### src/rtl/info_fdsti_blk_cmd_gen.sv
// ---------------------------------------------------------------------------
// info_fdsti_blk_cmd_gen
//
// Drains the per-target-lane info FIFOs. Lanes are served round-robin, one
// entry at a time. Each entry {FDSSI, SSI, STI, LEN} expands into LEN
// block-move beats whose source/target addresses walk up from the segment
// base addresses (index << SEG_SHIFT).
//
// Ports
//   clk, rst      : clock, asynchronous active-high reset
//   s_info        : T packed entries, lane j at [j*E_WIDTH +: E_WIDTH]
//   s_info_valid  : per-lane entry available
//   s_info_ready  : per-lane pop strobe (one-hot or zero)
//   in_finish     : upstream-finished pulse, captured sticky
//   cmd_*         : command beat stream (valid/ready)
//   drain_done    : finished, idle and every lane empty (registered)
//
// Handshake: a beat transfers on a cycle where cmd_valid && cmd_ready are both
// high; while cmd_valid is high and cmd_ready low every cmd_* field holds. A
// lane entry transfers on a cycle where s_info_valid[j] && s_info_ready[j].
// ---------------------------------------------------------------------------
module info_fdsti_blk_cmd_gen #(
   parameter int O_TAM_WIDTH   = 2,
   parameter int I_FDSSI_WIDTH = 12,
   parameter int I_SSI_WIDTH   = 8,
   parameter int I_STI_WIDTH   = 8,
   parameter int LWIDTH        = 32,
   parameter int AWIDTH        = 32,
   parameter int SEG_SHIFT     = 16,
   parameter int E_WIDTH       = I_FDSSI_WIDTH + I_SSI_WIDTH + I_STI_WIDTH + LWIDTH
) (
   input  logic                              clk,
   input  logic                              rst,
   input  logic [E_WIDTH*(2**O_TAM_WIDTH)-1:0] s_info,
   input  logic [(2**O_TAM_WIDTH)-1:0]       s_info_valid,
   output logic [(2**O_TAM_WIDTH)-1:0]       s_info_ready,
   input  logic                              in_finish,
   output logic                              cmd_valid,
   input  logic                              cmd_ready,
   output logic [I_FDSSI_WIDTH-1:0]          cmd_fdssi,
   output logic [O_TAM_WIDTH-1:0]            cmd_tlane,
   output logic [AWIDTH-1:0]                 cmd_src,
   output logic [AWIDTH-1:0]                 cmd_dst,
   output logic                              cmd_last,
   output logic                              drain_done
);

   localparam int T = 2**O_TAM_WIDTH;

   typedef enum logic {ST_IDLE, ST_RUN} state_e;

   state_e                   state_q, state_d;
   logic [O_TAM_WIDTH-1:0]   rr_q, rr_d;
   logic                     finish_q, finish_d;
   logic [LWIDTH-1:0]        off_q, off_d;
   logic [LWIDTH-1:0]        len_q, len_d;
   logic                     cmd_valid_q, cmd_valid_d;
   logic [I_FDSSI_WIDTH-1:0] cmd_fdssi_q, cmd_fdssi_d;
   logic [O_TAM_WIDTH-1:0]   cmd_tlane_q, cmd_tlane_d;
   logic [AWIDTH-1:0]        cmd_src_q, cmd_src_d;
   logic [AWIDTH-1:0]        cmd_dst_q, cmd_dst_d;
   logic                     cmd_last_q, cmd_last_d;
   logic                     drain_q, drain_d;

   // Round-robin search and the selected lane's entry fields
   logic                     grant_vld;
   logic [O_TAM_WIDTH-1:0]   grant_idx;
   logic [O_TAM_WIDTH-1:0]   cand_idx;
   logic [E_WIDTH-1:0]       sel_entry;
   logic [LWIDTH-1:0]        sel_len;
   logic [I_STI_WIDTH-1:0]   sel_sti;
   logic [I_SSI_WIDTH-1:0]   sel_ssi;
   logic [I_FDSSI_WIDTH-1:0] sel_fdssi;
   logic                     pop;
   logic                     beat_xfer;
   logic [LWIDTH-1:0]        off_nxt;

   always_comb begin
      grant_vld = 1'b0;
      grant_idx = rr_q;
      cand_idx  = rr_q;
      for (int i = 0; i < T; i++) begin
         // Lane index arithmetic wraps at T for free in O_TAM_WIDTH bits
         cand_idx = rr_q + O_TAM_WIDTH'(i);
         if (!grant_vld && s_info_valid[cand_idx]) begin
            grant_vld = 1'b1;
            grant_idx = cand_idx;
         end
      end
   end

   assign sel_entry = s_info[grant_idx*E_WIDTH +: E_WIDTH];
   assign sel_len   = sel_entry[LWIDTH-1:0];
   assign sel_sti   = sel_entry[LWIDTH +: I_STI_WIDTH];
   assign sel_ssi   = sel_entry[LWIDTH+I_STI_WIDTH +: I_SSI_WIDTH];
   assign sel_fdssi = sel_entry[LWIDTH+I_STI_WIDTH+I_SSI_WIDTH +: I_FDSSI_WIDTH];

   // rst gates the pop so no entry is consumed while the block is held in reset
   assign pop       = (state_q == ST_IDLE) && grant_vld && !rst;
   assign beat_xfer = cmd_valid_q && cmd_ready;
   assign off_nxt   = off_q + LWIDTH'(1);

   // State register (all flops)
   always_ff @(posedge clk or posedge rst) begin
      if (rst) begin
         state_q     <= ST_IDLE;
         rr_q        <= '0;
         finish_q    <= 1'b0;
         off_q       <= '0;
         len_q       <= '0;
         cmd_valid_q <= 1'b0;
         cmd_fdssi_q <= '0;
         cmd_tlane_q <= '0;
         cmd_src_q   <= '0;
         cmd_dst_q   <= '0;
         cmd_last_q  <= 1'b0;
         drain_q     <= 1'b0;
      end else begin
         state_q     <= state_d;
         rr_q        <= rr_d;
         finish_q    <= finish_d;
         off_q       <= off_d;
         len_q       <= len_d;
         cmd_valid_q <= cmd_valid_d;
         cmd_fdssi_q <= cmd_fdssi_d;
         cmd_tlane_q <= cmd_tlane_d;
         cmd_src_q   <= cmd_src_d;
         cmd_dst_q   <= cmd_dst_d;
         cmd_last_q  <= cmd_last_d;
         drain_q     <= drain_d;
      end
   end

   // Next-state logic
   always_comb begin
      state_d = state_q;
      case (state_q)
         ST_IDLE: if (pop && (sel_len != '0)) state_d = ST_RUN;
         ST_RUN:  if (beat_xfer && cmd_last_q) state_d = ST_IDLE;
         default: state_d = ST_IDLE;
      endcase
   end

   // Output / datapath logic
   always_comb begin
      s_info_ready = '0;
      rr_d         = rr_q;
      off_d        = off_q;
      len_d        = len_q;
      cmd_valid_d  = cmd_valid_q;
      cmd_fdssi_d  = cmd_fdssi_q;
      cmd_tlane_d  = cmd_tlane_q;
      cmd_src_d    = cmd_src_q;
      cmd_dst_d    = cmd_dst_q;
      cmd_last_d   = cmd_last_q;
      finish_d     = finish_q | in_finish;
      drain_d      = finish_q && (state_q == ST_IDLE) && (s_info_valid == '0);

      case (state_q)
         ST_IDLE: begin
            if (pop) begin
               s_info_ready[grant_idx] = 1'b1;
               rr_d = grant_idx + O_TAM_WIDTH'(1);
               // A zero-length entry is consumed without producing a beat
               if (sel_len != '0) begin
                  len_d       = sel_len;
                  off_d       = '0;
                  cmd_valid_d = 1'b1;
                  cmd_fdssi_d = sel_fdssi;
                  cmd_tlane_d = grant_idx;
                  cmd_src_d   = AWIDTH'(sel_ssi) << SEG_SHIFT;
                  cmd_dst_d   = AWIDTH'(sel_sti) << SEG_SHIFT;
                  cmd_last_d  = (sel_len == LWIDTH'(1));
               end
            end
         end
         ST_RUN: begin
            if (beat_xfer) begin
               if (cmd_last_q) begin
                  cmd_valid_d = 1'b0;
                  cmd_last_d  = 1'b0;
                  off_d       = '0;
               end else begin
                  // base + off advances by one per beat, so the addresses
                  // simply increment (wrapping modulo 2**AWIDTH)
                  off_d      = off_nxt;
                  cmd_src_d  = cmd_src_q + AWIDTH'(1);
                  cmd_dst_d  = cmd_dst_q + AWIDTH'(1);
                  cmd_last_d = (off_nxt == (len_q - LWIDTH'(1)));
               end
            end
         end
         default: ;
      endcase
   end

   assign cmd_valid  = cmd_valid_q;
   assign cmd_fdssi  = cmd_fdssi_q;
   assign cmd_tlane  = cmd_tlane_q;
   assign cmd_src    = cmd_src_q;
   assign cmd_dst    = cmd_dst_q;
   assign cmd_last   = cmd_last_q;
   assign drain_done = drain_q;

endmodule

### config.mk
export PLATFORM = asap7
export DESIGN_NAME = info_fdsti_blk_cmd_gen
export DESIGN_NICKNAME = d
export VERILOG_FILES = /design/src/rtl/info_fdsti_blk_cmd_gen.sv
export SDC_FILE = /design/constraint.sdc
export NUM_CORES = 1
export LEC_CHECK = 0
export ABC_AREA = 0
export ABC_CLOCK_PERIOD_IN_PS = 505
export BUFFER_PORTS_ARGS = -buffer_cell BUFx2_ASAP7_75t_R
export CORE_MARGIN = 2
export CORE_UTILIZATION = 55
export CORNER = BC
export CTS_CLUSTER_DIAMETER = 40
export DETAILED_ROUTE_END_ITERATION = 8
export GPL_ROUTABILITY_DRIVEN = 0
export PLACE_DENSITY = 0.82
export SYNTH_ARGS = -nofsm -noshare
export SYNTH_HDL_FRONTEND = slang
export SYNTH_SLANG_ARGS = --single-unit
### constraint.sdc
# times in ps, capacitances in fF
create_clock -name clk -period 505 [get_ports clk]
set_input_delay 126.25 -clock clk [delete_from_list [all_inputs] [get_ports clk]]
set_output_delay 126.25 -clock clk [all_outputs]
set_load 2 [all_outputs]
Yosys cells after proc, flatten, opt, wreduce, memory -nomap -nowiden --
Index checks and enable logic that the tools add are counted.
Operators by class: add/subtract/negate cells 8, multipliers 1, $lt $le $gt $ge 6, equal/unequal tests 7, shift operators 1, mux-type cells 47, bitwise operators 2, reductions and logical operators 22
Operators by type and width (number):
- $mux W32 | 12
- $shiftx A240 B9 Y60 | 1
- $pmux W32 S2 | 3
- $add A32 B1 Y32 const B | 3
- $eq A32 B1 Y1 const B | 1
- $eq A32 B32 Y1 | 1
- $reduce_bool A32 Y1 | 1
- $sub A32 B1 Y32 const B | 1
- $mux W1 | 19
- $lt A2 B3 Y1 const B | 5
- $logic_and A1 B1 Y1 | 11
- $bmux W1 S2 | 4
- $mux W4 | 2
- $reduce_and A4 Y1 | 2
- $mul A2 B4 Y6 const B | 1
- $mux W2 | 3
- $ne A2 B1 Y1 const B | 3
- $pmux W1 S2 | 3
- $reduce_and A3 Y1 | 2
- $add A2 B1 Y2 const B | 2
- $add A2 B2 Y2 const B | 2
- $logic_not A1 Y1 | 4
- $logic_not A4 Y1 | 1
- $ne A2 B2 Y1 const B | 2
- 5 further kinds | 5
Storage, ports and cells: register bits after elaboration 149

Logic depth before layout (Yosys ltp) --
depth after elaboration 18, gate-level depth with buffers 17

Least setup slack after synthesis --
Ideal clock, no wire load.
path type input-to-output, from input port s_info_valid[2], to output port s_info_ready[2], arrival 357.6 ps, slack 21.1 ps, stages 12, buffers on the path 8, cells stage by stage BUFx6f NOR2x1 AO221x1 BUFx3 NAND2x1 BUFx2 BUFx3 BUFx2 BUFx2 BUFx2 BUFx2 AND3x1
On the way: cells in the longest elaborated chain, start to end 18, elaborated cells between the ends (all ways) 30, those cells by class order compare: 2; mux: 19; reduce/logical: 9
RTL lines:
- from (decl) | RTL line 35 | input logic [(2**O_TAM_WIDTH)-1:0] s_info_valid,
- $bmux W1 S2 | RTL line 85 | if (!grant_vld && s_info_valid[cand_idx]) begin
- $mux W1 (not written as such) | RTL line 85
- $mux W1 | RTL line 85
- $logic_not A1 Y1 | RTL line 85
- $logic_and A1 B1 Y1 | RTL line 85
- $mux W1 | RTL line 85
- $logic_not A1 Y1 | RTL line 85
- $logic_and A1 B1 Y1 | RTL line 85
- (+2 left out)
- $logic_and A1 B1 Y1 | RTL line 85
- $mux W2 | RTL line 85
- $lt A2 B3 Y1 (not written as such) / $ge A2 B1 Y1 (equally long branches) | RTL line 162 | s_info_ready[grant_idx] = 1'b1;
- $logic_and A1 B1 Y1 (not written as such) | RTL line 162
- $mux W1 (not written as such) | RTL line 162
- $demux W1 S2 | RTL line 162
- $mux W4 * | RTL line 161 | if (pop) begin
- $mux W4 * | RTL line 159 | case (state_q)
- to (decl) | RTL line 36 | output logic [(2**O_TAM_WIDTH)-1:0] s_info_ready,
Mark *: on every way between the ends. The rest lies on a longest branch, timed or not. The select of a mux whose other input is x is not followed.

Worst setup path after layout --
from input port s_info_valid[1], to output port s_info_ready[3]
Same word-level chain as after synthesis.

==> flow_summary.json <==
{
  "run_status": "complete, no violations",
  "whs_path_depth": 1,
  "ioPinCount": 333,
  "avgSynthCellArea_um2": 0.129,
  "routedWlPerCell_um": 2.63,
  "worst-path-max-fanout": 30,
  "rsz0062_at_grt": "no",
  "fin_crit_ps": 449,
  "die_w_um": 22.3,
  "post-cts-setup-buffers": 0,
  "nets": 2112,
  "synth-async-reset-ratio_pct": 100,
  "dr.pass1.iters": 6,
  "antenna_cells": 0,
  "r2r_end": "len_q[10]",
  "clock-sinks": 149,
  "synth_warnings": 1,
  "layout-drive-gt1-share_pct": 41.7,
  "min_period_over_period_pct": 89.0,
  "synth_adder_area_share_pct": 0,
  "numCtsBuffers": 17,
  "synth_flop_cell": "DFFASRHQNx1",
  "route.m3.wl_um": 2340,
  "n_fill_cell": 1684,
  "path_cells": "BUFx2 > AO21x1 > AO221x1 > NAND2x2 > BUFx3 > AND3x1 > BUFx2",
  "cts_tree": "built",
  "die_area_um2": 499,
  "ant_nets": 0,
  "most-common-layout-cells": "BUFx2 (333), DFFASRHQNx1 (149), TIEHIx1 (149)",
  "max-slew-margin-rel_pct": 39.7,
  "clockBufferDepth": 2,
  "switching_share_pct": 43.0,
  "holdWs_ps": 41.9,
  "max_stage_delay_ps": 43,
  "holdBufCountCts": 0,
  "ys_top_cells_by_area": "DFFASRHQNx1 (31%), AO221x1 (7.0%), AO21x1 (6.6%)",
  "finClkSkew_ps": 5.98,
  "final_common_cell": "BUFx2",
  "synth_cell_types": 39,
  "rows": 67,
  "grt_max_degree": 82,
  "synth-compound-area-share_pct": 30.4,
  "cap_violations": 0,
  "htreeDepth": 4,
  "reg2reg_slack_ps": 82,
  "post_cts_resized": 0,
  "setup_viol": 0,
  "insertion_delay_ps": 65,
  "area_delta_synth_final_pct": 19.4,
  "grt_pass1_vias": 14300,
  "hp-start": "cmd_dst[8]",
  "dr_total_vias": 16100,
  "instances_no_fill": 2007,
  "cp.required_ps": 379,
  "yosys.area.top_type": "DFFASRHQNx1",
  "final_hold_viol_count": 0,
  "synthSimpleGateAreaFrac_pct": 23.4,
  "final_core_util_pct": 66.9,
  "p_switching_uw": 1290,
  "dpl.cell_count": 1979,
  "ir_drop_uv": 5280,
  "cpMostUsedCell": "BUFx2",
  "core-area_um2": 330,
  "grt_overflow": 0,
  "ys_seq_area_share_pct": 30.5,
  "intPower_uw": 1700,
  "vias_per_cell": 8.01,
  "max_freq_mhz": 2230,
  "regToRegStartpoint": "rr_q[1]",
  "die_height_um": 22.3,
  "setup-tns-final_ps": 0,
  "routed-wl-m4_um": 1050,
  "yosys.area_share.xor_xnor_pct": 7.37,
  "dpl.hpwl_um": 4060,
  "synth-seq-cells": 149,
  "initial_utilization_pct": 56.0,
  "postSynthCellCount": 1437,
  "worst_setup_path_end_kind": "primary output",
  "portBuffers": 332,
  "cpMaxStageDelayCell": "BUFx3",
  "grt_usage_pct": 12.2,
  "cts_root_buf": "BUFx4",
  "r2r_cells": 14,
  "hold_end": "cmd_dst[8]",
  "seq_power_share_pct": 24.1,
  "worst_ep_arrival_time_ps": 323,
  "min_path_type": "flip-flop to flip-flop",
  "slew_viol_final": 0,
  "drc": 0,
  "combPwrFrac_pct": 61.1,
  "drt_iter0_drc": 674,
  "grt_pass1_wl_um": 7890,
  "synth_comb_area_leader": "compound AO/OA/AOI/OAI gates",
  "synth_top_area_share_pct": 30.5,
  "wl_um": 5270,
  "cp-start-kind": "input pin",
  "cts.clk_slew.worst_paths_ps": 12,
  "syn_area_um2": 185,
  "crit_type": "input pin to primary output",
  "tightestPinTransition_ps": 193,
  "power_density_mw_per_mm2": 13500,
  "p_leak_uw": 0.120,
  "clock_power_share_pct": 14.7,
  "wl_m2_um": 1710
}
## critical path, delay by kind of cell
kind            cells  cell delay, ps
compound gates      2              48
buf+inv             3              77
simple gates        2              64
## sequential cells by signal, indices dropped and copies added (netlist names)
| signal | flops |
|---|---|
| cmd_tlane | 2 |
| rr_q | 2 |
| cmd_last | 1 |
| off_q | 32 |
| cmd_fdssi | 12 |
| cmd_src | 32 |
| cmd_dst | 32 |
| state_q | 1 |
| cmd_valid | 1 |
| drain_done | 1 |
| len_q | 32 |
| finish_q | 1 |
## cell usage after synthesis (2+ instances only)
master / n
BUFx3: 12
AOI22x1: 2
NOR3x1: 3
AO32x1: 2
OA221x2: 2
BUFx2: 99
XOR2x2: 12
OA22x2: 8
OR4x1: 32
XNOR2x2: 73
AOI21x1: 18
NOR2x2: 2
DFFASRHQNx1: 149
NOR2x1: 97
AO21x1: 139
AND3x1: 52
OR2x2: 39
OA21x2: 43
AO22x1: 11
OA211x2: 60
AND2x2: 123
BUFx6f: 2
AND4x1: 20
NAND2x1: 29
OR3x1: 65
OAI22x1: 33
AOI211x1: 30
AND5x1: 8
OA31x2: 8
OR5x1: 8
AO221x1: 89
INVx1: 148
OA222x2: 4
OAI21x1: 10
## power by group through the flow
stage	Clock, µW	Combinational [µW]	Sequential (µW)
floorplan	0	1570	683
global placement	0	1800	722
detailed placement	0	1820	723
CTS	440	1820	717
global route	453	1900	729
finish	441	1830	721
## logic make-up after synthesis
kind of cell	Yosys count
buffers and inverters	263
AND/OR/NAND/NOR	478
XOR/XNOR	85
flip-flops	149
other	1
AO/OA/AOI/OAI	461
## per-stage QoR
stage | setup WS (ps) | area (µm²) | power [µW]
2_1_floorplan | 21.1 | 192 | 2250
3_3_place_gp | 11.2 | 216 | 2520
3_5_place_dp | 7.47 | 216 | 2540
4_1_cts | 58.1 | 221 | 2980
5_1_grt | 52.1 | 221 | 3080
6_report | 55.7 | 221 | 2990
## final cells by class
class / instances / area, µm² / share of cell area (%)
multi-input cells: 1024 / 113 / 51.3
repair buffers: 374 / 29.1 / 13.2
flip-flops and latches: 149 / 56.5 / 25.6
clock inverters: 5 / 0.452 / 0.205
inverters: 149 / 6.56 / 2.97
tie cells: 149 / 6.52 / 2.95
well taps: 134 / 3.91 / 1.77
clock buffers: 23 / 4.61 / 2.08
## worst max path at each step
stage | from | endpoint | cells after the start
6_report | s_info_valid[1] | s_info_ready[3] | 7
5_1_grt | s_info_valid[1] | s_info_ready[3] | 7
4_1_cts | s_info_valid[1] | s_info_ready[3] | 7
3_5_place_dp | s_info_valid[2] | cmd_src[23] | 14
3_3_place_gp | s_info_valid[2] | cmd_tlane[1] | 15
2_1_floorplan | s_info_valid[2] | s_info_ready[2] | 12
## layer usage
metal	GRT usage, %	vias up
M7	0	-
M6	0.0854	2
M5	2.69	2
M4	8.33	156
M3	22.3	1518
M2	26.6	8543
M1	-	5846
Note: power is estimated with default switching activity, not from simulation.
